[config.mk]
export PLATFORM = ihp-sg13g2
export DESIGN_NAME = pla_stim_driver
export DESIGN_NICKNAME = d
export VERILOG_FILES = /design/src/rtl/pla_stim_pkg.sv /design/src/rtl/pla_stim_misr.sv /design/src/rtl/pla_stim_driver.sv
export SDC_FILE = /design/constraint.sdc
export NUM_CORES = 1
export LEC_CHECK = 0
export BUFFER_PORTS_ARGS = -buffer_cell sg13g2_buf_1
export CAP_MARGIN = 20
export CORE_MARGIN = 30
export CORE_UTILIZATION = 30
export DETAILED_ROUTE_END_ITERATION = 16
export PLACE_DENSITY = 0.48
export SLEW_MARGIN = 10
export SYNTH_ARGS = -nofsm -noshare
export SYNTH_HDL_FRONTEND = slang
export SYNTH_SLANG_ARGS = --single-unit
[constraint.sdc]
create_clock -name clk -period 1.88 [get_ports clk]
set_clock_uncertainty 0.1 [all_clocks]
set_input_delay 0.47 -clock clk [delete_from_list [all_inputs] [get_ports clk]]
set_output_delay 0.47 -clock clk [all_outputs]
set_load 0.02 [all_outputs]
[src/rtl/pla_stim_pkg.sv]
// Shared types and defaults for the PLA stimulus driver / response compactor.
package pla_stim_pkg;

  typedef enum logic [1:0] {IDLE, RUN, DRAIN, DONE} state_e;

  localparam int IN_W_DEF  = 10;
  localparam int OUT_W_DEF = 12;

  localparam logic [9:0]  LFSR_POLY_DEF = 10'h240;
  localparam logic [11:0] MISR_POLY_DEF = 12'h829;

  function automatic logic [5:0] popcount(input logic [31:0] v);
    logic [5:0] c;
    c = '0;
    for (int i = 0; i < 32; i++) c = c + {5'd0, v[i]};
    return c;
  endfunction

endpackage

[src/rtl/pla_stim_misr.sv]
// Multiple-input signature register folding one PLA response per enabled cycle.
module pla_stim_misr
  import pla_stim_pkg::*;
#(
  parameter int               OUT_W     = OUT_W_DEF,
  parameter logic [OUT_W-1:0] MISR_POLY = MISR_POLY_DEF
) (
  input  logic             clk,
  input  logic             rst_n,
  input  logic             i_clr,
  input  logic             i_en,
  input  logic [OUT_W-1:0] i_resp,
  output logic [OUT_W-1:0] o_sig
);

  logic [OUT_W-1:0] r_sig;
  logic [OUT_W-1:0] w_sig_nxt;

  assign w_sig_nxt = {r_sig[OUT_W-2:0], 1'b0}
                   ^ (r_sig[OUT_W-1] ? MISR_POLY : '0)
                   ^ i_resp;

  always_ff @(posedge clk or negedge rst_n) begin
    if (!rst_n)     r_sig <= '0;
    else if (i_clr) r_sig <= '0;
    else if (i_en)  r_sig <= w_sig_nxt;
  end

  assign o_sig = r_sig;

endmodule

[src/rtl/pla_stim_driver.sv]
// Drives counter/LFSR vectors into a PLA and compacts its responses into a MISR
// signature; toggle counting is built only when PLA_STIM_TOGGLE_CNT_EN is defined.
module pla_stim_driver
  import pla_stim_pkg::*;
#(
  parameter int               IN_W       = IN_W_DEF,
  parameter int               OUT_W      = OUT_W_DEF,
  parameter int               SAMPLE_LAT = 0,
  parameter logic [IN_W-1:0]  LFSR_POLY  = LFSR_POLY_DEF,
  parameter logic [OUT_W-1:0] MISR_POLY  = MISR_POLY_DEF,
  parameter logic [IN_W-1:0]  LFSR_SEED  = IN_W'(1)
) (
  input  logic             clk,
  input  logic             rst_n,
  input  logic             start,
  input  logic             abort,
  input  logic             mode,
  input  logic [IN_W-1:0]  vec_count,
  output logic [IN_W-1:0]  pla_in,
  input  logic [OUT_W-1:0] pla_out,
  output logic             busy,
  output logic             done,
  output logic [OUT_W-1:0] signature,
  output logic [15:0]      toggle_count
);

  localparam logic [IN_W-1:0] SEED_EFF  = (LFSR_SEED == '0) ? IN_W'(1) : LFSR_SEED;
  localparam logic [IN_W:0]   CNT_FULL  = {1'b1, {IN_W{1'b0}}};
  localparam logic [IN_W:0]   LFSR_FULL = CNT_FULL - (IN_W+1)'(1);

  state_e              r_state, w_nstate;
  logic                r_mode;
  logic [IN_W-1:0]     r_pla_in;
  logic [IN_W:0]       r_left;       // vectors still to apply after the current one
  logic [IN_W:0]       r_cap_left;   // captures still outstanding
  logic [SAMPLE_LAT:0] r_vld_pipe;
  logic [SAMPLE_LAT:0] w_vld_nxt;
  logic [IN_W:0]       w_n;
  logic [IN_W-1:0]     w_next_vec;
  logic                w_start, w_adv, w_cap, w_last_cap;

  assign w_start    = start && (r_state == IDLE || r_state == DONE);
  assign w_adv      = (r_state == RUN) && (r_left != '0);
  assign w_cap      = r_vld_pipe[SAMPLE_LAT];
  assign w_last_cap = w_cap && (r_cap_left == (IN_W+1)'(1));

  assign w_n = (vec_count != '0) ? {1'b0, vec_count} : (mode ? LFSR_FULL : CNT_FULL);

  assign w_next_vec = r_mode ? ((r_pla_in >> 1) ^ (r_pla_in[0] ? LFSR_POLY : '0))
                             : (r_pla_in + IN_W'(1));

  // Stage 0 marks a freshly applied vector; the top stage is its capture edge.
  if (SAMPLE_LAT == 0) begin : g_lat0
    assign w_vld_nxt = w_adv;
  end else begin : g_latn
    assign w_vld_nxt = {r_vld_pipe[SAMPLE_LAT-1:0], w_adv};
  end

  always_ff @(posedge clk or negedge rst_n) begin
    if (!rst_n) r_state <= IDLE;
    else        r_state <= w_nstate;
  end

  always_comb begin
    w_nstate = r_state;
    if (abort) w_nstate = IDLE;
    else begin
      case (r_state)
        IDLE, DONE: if (start) w_nstate = RUN;
        RUN: begin
          if (w_last_cap)          w_nstate = DONE;
          else if (r_left == '0)   w_nstate = DRAIN;
        end
        DRAIN: if (w_last_cap) w_nstate = DONE;
        default: w_nstate = IDLE;
      endcase
    end
  end

  always_comb begin
    busy = (r_state == RUN) || (r_state == DRAIN);
    done = (r_state == DONE);
  end

  always_ff @(posedge clk or negedge rst_n) begin
    if (!rst_n) begin
      r_mode     <= 1'b0;
      r_pla_in   <= '0;
      r_left     <= '0;
      r_cap_left <= '0;
      r_vld_pipe <= '0;
    end else if (abort) begin
      r_vld_pipe <= '0;
    end else if (w_start) begin
      r_mode     <= mode;
      r_pla_in   <= mode ? SEED_EFF : '0;
      r_left     <= w_n - (IN_W+1)'(1);
      r_cap_left <= w_n;
      r_vld_pipe <= (SAMPLE_LAT+1)'(1);
    end else begin
      r_vld_pipe <= w_vld_nxt;
      if (w_adv) begin
        r_pla_in <= w_next_vec;
        r_left   <= r_left - (IN_W+1)'(1);
      end
      if (w_cap) r_cap_left <= r_cap_left - (IN_W+1)'(1);
    end
  end

  assign pla_in = r_pla_in;

  pla_stim_misr #(
    .OUT_W     (OUT_W),
    .MISR_POLY (MISR_POLY)
  ) u_misr (
    .clk    (clk),
    .rst_n  (rst_n),
    .i_clr  (w_start && !abort),
    .i_en   (w_cap && !abort),
    .i_resp (pla_out),
    .o_sig  (signature)
  );

`ifdef PLA_STIM_TOGGLE_CNT_EN
  logic [OUT_W-1:0] r_prev;
  logic             r_have_prev;
  logic [15:0]      r_tog;
  logic [16:0]      w_tog_sum;

  assign w_tog_sum = {1'b0, r_tog} + {11'd0, popcount(32'(r_prev ^ pla_out))};

  always_ff @(posedge clk or negedge rst_n) begin
    if (!rst_n) begin
      r_prev      <= '0;
      r_have_prev <= 1'b0;
      r_tog       <= '0;
    end else if (!abort) begin
      if (w_start) begin
        r_have_prev <= 1'b0;
        r_tog       <= '0;
      end else if (w_cap) begin
        r_prev      <= pla_out;
        r_have_prev <= 1'b1;
        if (r_have_prev) r_tog <= w_tog_sum[16] ? 16'hFFFF : w_tog_sum[15:0];
      end
    end
  end

  assign toggle_count = r_tog;
`else
  assign toggle_count = '0;
`endif

endmodule

# Yosys cells after proc, flatten, opt, wreduce, memory -nomap -nowiden

Cells that the tools add are included.

Word-level logic and storage cells: 64
Output and inout port bits: 40
Bits of input ports: 27
Bits in registers: 48

Add/sub/neg operators: 4
Eq/ne operators: 7
Bitwise logic cells: 4
Reductions and logical operators: 20
Multiplexer cells: 22

Operators with widths:

| operator              | number |
|---|---|
| $mux 11               | 6 |
| $mux 10               | 4 |
| $mux 12               | 3 |
| $sub 11x1->11 const B | 3 |
| $xor 12x12->12        | 2 |
| $eq 11x1->1 const B   | 1 |
| $logic_not 11->1      | 1 |
| $reduce_bool 11->1    | 1 |
| $add 10x1->10 const B | 1 |
| $mux 2                | 5 |
| $reduce_bool 10->1    | 1 |
| $xor 9x10->10         | 1 |
| $ne 3x3->1 const B    | 2 |
| $pmux 2 s3            | 1 |
| $reduce_and 2->1      | 3 |
| $reduce_bool 2->1     | 3 |
| $logic_and 1x1->1     | 5 |
| $eq 2x2->1 const B    | 2 |
| $ne 4x4->1 const B    | 1 |
| $mux 1                | 3 |
| $reduce_and 3->1      | 1 |
| $eq 2x1->1 const B    | 1 |
| $logic_not 2->1       | 1 |
| $logic_or 1x1->1      | 2 |
| 3 further kinds       | 3 |

# Logic depth before layout (Yosys ltp)

Gate-level depths: netlist of the first run.

Depth in word-level cells: 5
Mapped depth: 9

# Modules after synthesis

A second synthesis of the first run with hierarchy kept.

Cell total of the unflattened synthesis: 401
Area, all modules: 5,689.5 µm²

Modules (own cells, without submodules):

| module          | seq. area each (µm²) | cells each | area each (µm²) | instances |
|---|---|---|---|---|
| pla_stim_driver | 1,763.6              | 334        | 4,528.3         | 1 |
| pla_stim_misr   | 587.9                | 67         | 1,161.2         | 1 |

# Worst setup path after synthesis of the first run

OpenSTA, ideal clock, no wires.

Path type: input to register
Start point: input vec_count[3]
End point: register r_left[9]
Setup slack: 0.094 ns
Data arrival time: 1.541 ns
Stages: 9
Data required time: 1.635 ns
Library setup time: 0.145 ns
Path through: nor3_1 -> and4_1 -> buf_2 -> nand2b_1 -> buf_4 -> or2_1 -> a221oi_1 -> nor4_1 -> a221oi_1

Cells in the longest elaborated chain, start to end: 4

Ends and longest elaborated chain:

| item                 | RTL line               | RTL |
|---|---|---|
| from (decl)          | pla_stim_driver.sv:18  | `input logic [IN_W-1:0] vec_count,` |
| $reduce_bool 10->1   | pla_stim_driver.sv:47  | `assign w_n = (vec_count != '0) ? {1'b0, vec_count} : (mode ? LFSR_FULL : CNT_FULL);` |
| $mux 11 *            | pla_stim_driver.sv:47  |  |
| $sub 11x1->11 *      | pla_stim_driver.sv:97  | `r_left <= w_n - (IN_W+1)'(1);` |
| $mux 11 *            | pla_stim_driver.sv:94  | `end else if (w_start) begin` |
| to (signal assigned) | pla_stim_driver.sv:97  |  |
| to (signal assigned) | pla_stim_driver.sv:104 | `r_left <= r_left - (IN_W+1)'(1);` |
| to (decl)            | pla_stim_driver.sv:34  | `logic [IN_W:0] r_left;` |

Mark *: on every way between the ends. The rest lies on a longest branch, timed or not.
A chain may end at the register's enable or synchronous reset.

# Worst setup path after layout of the first run

Start point: register r_left[5]
End point: register r_left[9]

Cells in the longest elaborated chain, start to end: 4
Elaborated cells between the ends (all ways): 7
Classes of those cells: add/sub: 1; mux: 2; reduce/logical: 4

Ends and longest elaborated chain:

| item |
|---|
| parallel branches: the longest is 4 deep, another holds $sub 11x1->11 |

Several ways; the timed one is not identified. The select of a mux whose other input is x is not followed.

==> results of run 1 <==
final timing paths:
check | cells past startpoint | slack [ns] | to | start
setup reg to reg | 8 | 0.20 | r_left[9] | r_left[5]
hold / removal | 2 | 0.20 | r_left[2] | r_left[2]
max in group asynchronous | 3 | 0.87 | pla_in[9] | rst_n
hold reg to reg | 2 | 0.20 | r_left[2] | r_left[2]
min in group asynchronous | 1 | 0.50 | r_left[7] | rst_n
setup / recovery | 8 | 0.20 | r_left[9] | r_left[5]
metal layers:
metal | up-vias | GRT usage
Metal5 | - | 0
Metal3 | 91 | 0.0800
Metal4 | 4 | 0.00321
Metal2 | 1358 | 0.104
Metal1 | 1560 | -
sequential cells by signal, summed over array words and instances (netlist names):
name and flops:
r_left 11, r_cap_left 11, r_mode 1, r_vld_pipe 1
u_misr.o_sig 12, r_state 2, pla_in 10
per-stage QoR:
| stage | utilization | hold slack (ns) | worst slack [ns] | area (um2) | power (mW) |
|---|---|---|---|---|---|
| after floorplan | - | 0.157 | 0.0945 | 5570 | 2.17 |
| after global placement | 0.347 | 0.181 | 0.0472 | 6160 | 2.40 |
| after detailed placement | 0.347 | 0.188 | 0.0235 | 6160 | 2.40 |
| after CTS | 0.354 | 0.201 | 0.212 | 6290 | 2.82 |
| after global routing | 0.354 | 0.215 | 0.0874 | 6290 | 2.95 |
| final | 0.354 | 0.201 | 0.201 | 6290 | 2.80 |
worst min-delay path: stages, from the launching register on:
cell and delay (ns):
dfrbpq_1 0.19, o21ai_1 0.04, o21ai_1 0.04
power breakdown:
group / total (mW) / switching [mW] / internal [mW]
Clock: 0.416 / 0.238 / 0.177
Sequential: 1.77 / 0.127 / 1.64
Combinational: 0.609 / 0.369 / 0.240
Yosys cell counts (all sizes together):
cell	number	area, um2
a21o	6	76.2
a21oi	25	227
a221oi	5	72.6
a22oi	32	347
and2	7	63.5
and3	5	63.5
and4	2	29.0
buf	32	247
dfrbpq	48	2350
inv	33	180
mux2	2	36.3
nand2	22	160
nand2b	9	81.6
nand3	9	81.6
nand3b	1	12.7
nor2	36	269
nor2b	3	27.2
nor3	17	154
nor4	10	131
o21ai	51	463
or2	6	54.4
or3	2	25.4
or4	2	29.0
tielo	1	7.26
xnor2	5	72.6
xor2	14	203
kinds of logic after synthesis:
family | Yosys count | synth area share
and+or+nand+nor | 131 | 0.216
AOI/OAI and AO/OA | 119 | 0.217
buffers and inverters | 65 | 0.0780
DFF | 48 | 0.430
xor gates and xnor gates | 19 | 0.0505
muxes | 2 | 0.00664
other | 1 | 0.00133
area by class of cell:
| type | count | share of cell area |
|---|---|---|
| multi-input combinational | 271 | 0.426 |
| sequential | 48 | 0.374 |
| timing repair buffer | 108 | 0.133 |
| inverter | 33 | 0.0285 |
| clock buffer | 9 | 0.0208 |
| tie | 16 | 0.0185 |
==> run_results.csv, run 1 <==
group,metric,value,unit
global_route,antenna_found_initial,0,
detailed_routing,vias,3013,
final_layout,regArea,2350,um2
detailed_routing,drc,0,
placement,dp_cells,476,
global_route,grt_max_degree,9,
critical_path,endpoint_kind,"register",
critical_path,critical-path-max-stage-delay,0.27,ns
clock_tree,clock_latency,0.24,ns
clock_tree,cts_setup_buffers,0,
clock_tree,cts_num_sinks,48,
final_layout,final_common_cell,"buf_1",
min_path,worstHoldPathType,"reg2reg",
final_layout,multi_input_area,2680,um2
placement,portBuffers,50,
clock_tree,clk_path_buf_depth,2,
critical_path,critPathMaxFanout,7,
sta,clock.fmax,0.596,GHz
yosys,syn_avg_cell_area,14.2,um2
final_layout,nNetsFinal,514,
clock_tree,cts-root-buf,"buf_4",
global_route,grt_pass1_wl,20000,um
detailed_routing,wl,13200,um
detailed_routing,drt_pre_antenna_iters,4,
critical_path,crit_slowest_cell,"nor4_1",
final_layout,drive_gt1_frac,0.0577,
sta,fin_crit,1.68,ns
power,ir_drop,11.8,mV
critical_path,arrival,1.68,ns
clock_tree,cts_tree,"built",
yosys,syn_inst,385,
floorplan,die_h,195,um
detailed_routing,ant_nets,0,
placement,place.gp.congestion,0.520,
floorplan,ios,67,
sta,slew_headroom,0.860,
yosys,synth_warnings,1,
power,p_per_area,444,nW/um2
detailed_routing,dr.max_layer_used,"Metal5",
final_layout,final_cell_mix,"96 x buf_1, 51 x o21ai_1, 48 x dfrbpq_1",
final_layout,fillers,1179,
critical_path,required,1.88,ns
global_route,grt_overflow,0,
detailed_routing,wl_per_cell,27.3,um
sta,drv_fanout,0,
power,cellLeakagePower,738,nW
sta,slew_violations,0,
critical_path,crit_path_start_kind,"register",
sta,hold_violations,0,
clock_tree,htree_num_levels,3,
clock_tree,ctsResizeCount,0,
detailed_routing,detail_route.iter0.violations,138,
placement,dpl.hpwl,10700,um
detailed_routing,wl_metal3,6440,um
final_layout,final_cells,485,
critical_path,crit_top_cell,"buf_1",
detailed_routing,vias_per_cell,6.21,
sta,rsz0062_at_grt,"no",
sta,setup_viol,0,
clock_tree,path_clk_slew,0.06,ns
yosys,ys_types,31,
clock_tree,cts-hold-fix-buffers,0,
floorplan,die_area,38000,um2
floorplan,die_w,195,um
detailed_routing,wl_metal4,536,um
sta,tightestPinTransition,0.351,ns
outcome,status,"finished clean",
final_layout,syn2layout_area_growth,15.1,%
floorplan,floorplan.initialDensity,0.307,
critical_path,worstPathCellList,"nor4_1, and3_2, nor3_1, buf_1, nor2_2, buf_1, a22oi_1, a221oi_1",
final_layout,antenna-diode-count,0,
yosys,ys_seq_area_frac,0.430,
yosys,synth-seq-cells,48,
critical_path,path_class,"reg2reg",
global_route,grt_use_total,0.0461,
floorplan,n_tap_cell,0,
yosys,netlist_area,5460,um2
detailed_routing,metal2_length,6250,um
floorplan,row_count,35,
job,maxCapViolations,0,
sta,fin_crit_sh,0.893,
floorplan,coreArea,17800,um2
sta,tns,0,ns
critical_path,cp_top_family,"simple AND/OR/NAND/NOR gates",
critical_path,cp_num_buf_inv,2,
clock_tree,cts_buffers,9,
global_route,grt_pass1_vias,3047,
(Power assumes the default switching activity.)
==> run 2, diff against run 1 <==
==> constraint.sdc (replaced) <==
create_clock -name clk -period 1.88 [get_ports clk]
set_clock_uncertainty 0.1 [all_clocks]
set_input_delay 0 -clock clk [delete_from_list [all_inputs] [get_ports clk]]
set_output_delay 0 -clock clk [all_outputs]
set_load 0.02 [all_outputs]
==> run 2 against run 1 <==
Total power decreased by 0.27%. Via count decreased by 2.3%. Sequential share of layout area decreased by 1.0 points. Global-route usage about the same. Combinational power about the same. Clock-buffer cell count unchanged. Largest cell class unchanged. Largest power group unchanged.
==> run_results.csv, run 2 (same netlist as run 1, synthesis figures left out) <==
group,metric,value,unit
outcome,status,"finished clean",
final_layout,final_cells,489,
final_layout,largest_reg_flops,12,
clock_tree,cts-root-buf,"buf_4",
clock_tree,cts_buffers,9,
final_layout,drive_gt1_frac,0.0429,
clock_tree,htree_num_levels,3,
final_layout,fillers,1188,
placement,dp_cells,456,
job,maxCapViolations,0,
critical_path,endpoint_kind,"register",
floorplan,die_w,195,um
sta,tns,0,ns
global_route,grt_max_degree,9,
sta,rsz0062_at_grt,"no",
global_route,grt_pass1_vias,2985,
clock_tree,cts_num_sinks,48,
detailed_routing,wl,13200,um
final_layout,final_common_cell,"buf_1",
floorplan,ios,67,
detailed_routing,ant_nets,0,
final_layout,regArea,2350,um2
clock_tree,path_clk_slew,0.05,ns
detailed_routing,drc,0,
clock_tree,clk_path_buf_depth,2,
clock_tree,clock_latency,0.24,ns
sta,slew_headroom,0.830,
clock_tree,cts_tree,"built",
sta,drv_fanout,0,
critical_path,crit_path_start_kind,"register",
floorplan,die_h,195,um
global_route,grt_use_total,0.0462,
power,ir_drop,12.7,mV
detailed_routing,drt_pre_antenna_iters,4,
placement,place.gp.congestion,0.518,
sta,fin_crit_sh,0.910,
floorplan,floorplan.initialDensity,0.307,
critical_path,required,1.89,ns
critical_path,critPathMaxFanout,8,
power,fin_total_pwr,2.79,mW
global_route,grt_overflow,0,
final_layout,syn2layout_area_growth,18.3,%
min_path,worstHoldPathType,"in2reg",
detailed_routing,detail_route.iter0.violations,186,
placement,dpl.hpwl,10400,um
detailed_routing,wl_per_cell,27.0,um
critical_path,path_class,"reg2reg",
detailed_routing,vias_per_cell,6.02,
power,p_per_area,431,nW/um2
floorplan,n_tap_cell,0,
floorplan,row_count,35,
sta,setup_viol,0,
sta,slew_violations,0,
final_layout,final_cell_mix,"87 x buf_1, 51 x o21ai_1, 48 x dfrbpq_1",
sta,fin_crit,1.71,ns
global_route,grt_pass1_wl,20200,um
final_layout,design_area,6470,um2
placement,postPlaceCellArea,5980,um2
detailed_routing,vias,2944,
floorplan,coreArea,17800,um2
final_layout,nNetsFinal,518,
sta,hold_violations,0,
critical_path,arrival,1.72,ns
sta,clock.fmax,0.584,GHz
sta,tightestPinTransition,0.427,ns
placement,portBuffers,50,
floorplan,die_area,38000,um2
final_layout,antenna-diode-count,0,
final_layout,multi_input_area,2680,um2
power,cellLeakagePower,725,nW
global_route,antenna_found_initial,0,
run 2: cell types whose count changed in the layout (fill, tap and decap cells not counted), sizes merged:
| cell | previous run | this run |
|---|---|---|
| buf | 117 | 101 |
| dlygate4sd3 | 0 | 20 |
run 2: final cells by class:
| cell class | count | share of cell area |
|---|---|---|
| inverters | 33 | 0.0278 |
| tie cells | 16 | 0.0180 |
| flip-flops and latches | 48 | 0.364 |
| repair buffers | 112 | 0.156 |
| clock buffers | 9 | 0.0202 |
| multi-input cells | 271 | 0.414 |
run 2: worst paths after layout:
path                                     to  slack (ns)    startpoint  cells past startpoint
setup / recovery                  r_left[6]        0.17    r_state[0]                      9
hold / removal                r_cap_left[8]        0.04  vec_count[8]                      4
setup reg to reg                  r_left[6]        0.17    r_state[0]                      9
hold reg to reg                  r_left[10]        0.19    r_left[10]                      2
max in group asynchronous         r_left[3]        0.80         rst_n                      4
min in group asynchronous  u_misr.o_sig[11]        0.31         rst_n                      2
run 2: worst max-delay path, cell delays in order, from the launching register on:
cell      delay [ns]
dfrbpq_1        0.24
xor2_1          0.12
buf_2           0.12
or2_1           0.18
buf_1           0.18
nor3_1          0.26
nor2b_1         0.17
nor3_1          0.05
nor4_1          0.13
a21oi_1         0.06
run 2: report_power, final:
part	total, mW	internal (mW)	switching [mW]
Sequential	1.78	1.65	0.133
Clock	0.400	0.176	0.223
Combinational	0.610	0.246	0.364
Total	2.79	2.07	0.720
run 2: per-stage QoR:
step | hold slack (ns) | setup slack [ns] | util
global route | 0.0142 | 0.0388 | 0.364
CTS | 0.0143 | 0.0888 | 0.362
detailed placement | 0.129 | 0.102 | 0.336
floorplan | -0.00299 | 0.274 | -
global placement | 0.133 | 0.181 | 0.336
finish | 0.0359 | 0.169 | 0.364
run 2: what timing repair did:
action | CTS | global route
hold endpoints to repair | 25 | 0
setup buffers | 0 | 4
gates resized for setup | 0 | 0
hold buffers | 20 | 0
endpoints found under the setup margin | 0 | 8
run 2: per-layer routing:
layer / track usage / routed length (um)
Metal2: 0.109 / 6710
Metal3: 0.0786 / 6210
Metal4: 0 / 262
Metal5: 0 / 0
==> run 3, diff against run 2 <==
--- a/config.mk
+++ b/config.mk
@@ -5,12 +5,13 @@
 export SDC_FILE = /design/constraint.sdc
 export NUM_CORES = 1
 export LEC_CHECK = 0
+export ABC_AREA = 1
 export BUFFER_PORTS_ARGS = -buffer_cell sg13g2_buf_1
 export CAP_MARGIN = 20
 export CORE_MARGIN = 30
-export CORE_UTILIZATION = 30
+export CORE_UTILIZATION = 40
 export DETAILED_ROUTE_END_ITERATION = 16
-export PLACE_DENSITY = 0.48
+export PLACE_DENSITY = 0.62
 export SLEW_MARGIN = 10
 export SYNTH_ARGS = -nofsm -noshare
 export SYNTH_HDL_FRONTEND = slang
==> run 3 against run 2 <==
Routed wire length decreased by 11%. Register-to-register slack lost 0.05 ns. Worst setup slack lost 0.053 ns. Sequential share of layout area grew 1.8 points. Flip-flop and latch count did not move. Critical endpoint is now r_left[9].
==> run_results.csv, run 3 <==
group,metric,value,unit
outcome,status,"finished clean",
clock_tree,cts-root-buf,"buf_4",
critical_path,arrival,1.79,ns
sta,setup_viol,0,
global_route,antenna_found_initial,0,
critical_path,crit_slowest_cell,"dfrbpq_1",
final_layout,fillers,787,
clock_tree,cts_buffers,9,
critical_path,path_class,"reg2reg",
final_layout,final_cell_mix,"75 x buf_1, 59 x inv_1, 50 x nand2_1",
sta,tightestPinTransition,0.259,ns
detailed_routing,vias_per_cell,5.68,
final_layout,utilization,0.476,
floorplan,coreArea,13000,um2
final_layout,largest_reg_flops,12,
global_route,grt_pass1_wl,18400,um
final_layout,drive_gt1_frac,0.0512,
sta,hold_violations,0,
floorplan,n_tap_cell,0,
final_layout,final_cells,488,
job,maxCapViolations,0,
detailed_routing,ant_nets,0,
critical_path,reg2reg_slack,0.12,ns
final_layout,final_common_cell,"buf_1",
critical_path,r2r_start,"r_state[1]",
final_layout,syn2layout_area_growth,16.8,%
global_route,grt_pass1_vias,2813,
critical_path,critPathMaxFanout,8,
floorplan,die_w,175,um
critical_path,crit_path_start,"r_state[1]",
critical_path,crit_top_cell,"nand2_1",
sta,slew_violations,0,
yosys,yosys.area.top_type,"dfrbpq_1",
yosys,synth.area.top_cells,"dfrbpq_1 45%, a21oi_1 7.7%, o21ai_1 7.7%",
min_path,whs_endpoint,"r_cap_left[0]",
yosys,post-synth-top-count-cell,"inv_1",
detailed_routing,wl_per_cell,23.9,um
final_layout,antenna-diode-count,0,
clock_tree,clock_latency,0.24,ns
clock_tree,clk_path_buf_depth,2,
yosys,ys_types,29,
yosys,synth-main-ff-cell,"dfrbpq_1",
yosys,synth-seq-cells,48,
floorplan,ios,67,
clock_tree,cts_tree,"built",
detailed_routing,vias,2770,
yosys,syn_avg_cell_area,13.4,um2
global_route,grt_max_degree,9,
power,fin_total_pwr,3.42,mW
yosys,synth_warnings,1,
yosys,ys_seq_area_frac,0.445,
sta,tns,0,ns
min_path,worstHoldStart,"vec_count[0]",
placement,dp_cells,460,
clock_tree,cts_num_sinks,48,
power,p_per_area,555,nW/um2
final_layout,nNetsFinal,517,
floorplan,row_count,30,
final_layout,multi_input_area,2350,um2
power,cellLeakagePower,452,nW
sta,clock.fmax,0.567,GHz
detailed_routing,drc,0,
sta,drv_fanout,0,
min_path,whs_path_depth,4,
detailed_routing,detail_route.iter0.violations,185,
detailed_routing,drt_pre_antenna_iters,4,
detailed_routing,wl,11700,um
final_layout,regArea,2350,um2
yosys,synth_top_area_frac,0.445,
placement,postPlaceCellArea,5740,um2
global_route,grt_overflow,0,
final_layout,design_area,6170,um2
placement,place.gp.congestion,0.527,
sta,slew_headroom,0.897,
critical_path,worstPathCellList,"xnor2_1, nand2_2, buf_2, a21oi_1, nor2_1, nand4_1, nor3_2, nand4_1, nand2_1, nand2_1, nand2_1",
critical_path,crit_path_start_kind,"register",
yosys,syn_inst,394,
critical_path,rr_worst_depth,11,
sta,fin_crit_sh,0.938,
clock_tree,htree_num_levels,3,
floorplan,die_area,30600,um2
power,ir_drop,5.81,mV
floorplan,floorplan.initialDensity,0.408,
yosys,netlist_area,5280,um2
critical_path,critical-path-max-stage-delay,0.22,ns
floorplan,die_h,175,um
critical_path,rr_endpoint,"r_left[9]",
placement,dpl.hpwl,9300,um
critical_path,endpoint_kind,"register",
global_route,grt_use_total,0.0526,
yosys,synthTopCellsByCount,"59 x inv_1, 50 x nand2_1, 48 x dfrbpq_1, 45 x a21oi_1, 45 x o21ai_1",
clock_tree,path_clk_slew,0.05,ns
placement,portBuffers,50,
sta,fin_crit,1.76,ns
min_path,worstHoldPathType,"in2reg",
critical_path,required,1.90,ns
==> run 3: metal layers <==
layer / wire length (um) / global-route usage
Metal2: 6280 / 0.136
Metal3: 5060 / 0.0806
Metal4: 331 / 0
Metal5: 0 / 0
==> run 3: worst max-delay path: cells and delay by family (launching register included) <==
kind	cells	cell delay, ns
AO/OA/AOI/OAI	1	0.07
XOR/XNOR	1	0.13
buffers and inverters	1	0.14
AND/OR/NAND/NOR	8	0.99
flip-flops	1	0.22
==> run 3: power breakdown <==
part | switching (mW) | internal [mW]
sequential | 0.194 | 1.85
clock | 0.223 | 0.176
combinational | 0.601 | 0.384
==> run 3: logic make-up (layout without fill, tap and decap cells) <==
group                     count (synthesis)  after routing  synth area share
AOI/OAI and AO/OA                        98             98             0.172
other                                     1             16           0.00137
xor gates and xnor gates                 20             20            0.0549
buffers and inverters                    88            167             0.109
and+or+nand+nor                         139            139             0.217
DFF                                      48             48             0.445
==> run 3: how the worst max path moves through the flow <==
stage                     slack [ns]              to  cells past startpoint
after floorplan                 0.29       r_left[9]                     12
after global placement          0.19  r_cap_left[10]                     14
after detailed placement        0.13       r_left[9]                     11
after CTS                       0.12       r_left[9]                     11
after global routing          -0.007       r_left[7]                     11
final                           0.12       r_left[9]                     11
==> run 3: through the flow <==
| step | hold slack [ns] | worst slack, ns |
|---|---|---|
| 3_5_place_dp | 0.120 | 0.131 |
| 6_report | 0.00566 | 0.116 |
| 4_1_cts | 0.00593 | 0.118 |
| 5_1_grt | 0.0375 | -0.00726 |
| 2_1_floorplan | -0.0441 | 0.289 |
| 3_3_place_gp | 0.116 | 0.188 |
==> run 3: repair_timing <==
item | in CTS | in global routing
endpoints found under the hold margin | 20 | 0
setup endpoints to repair | 0 | 5
hold buffers | 17 | 0
setup buffers | 0 | 2
gates resized for setup | 0 | 2
==> run 3: final cells by class <==
| cell class | instances | area share |
|---|---|---|
| sequential | 48 | 0.381 |
| multi-input combinational | 257 | 0.381 |
| timing repair buffer | 98 | 0.144 |
| inverter | 60 | 0.0532 |
| clock buffer | 9 | 0.0212 |
| tie | 16 | 0.0188 |
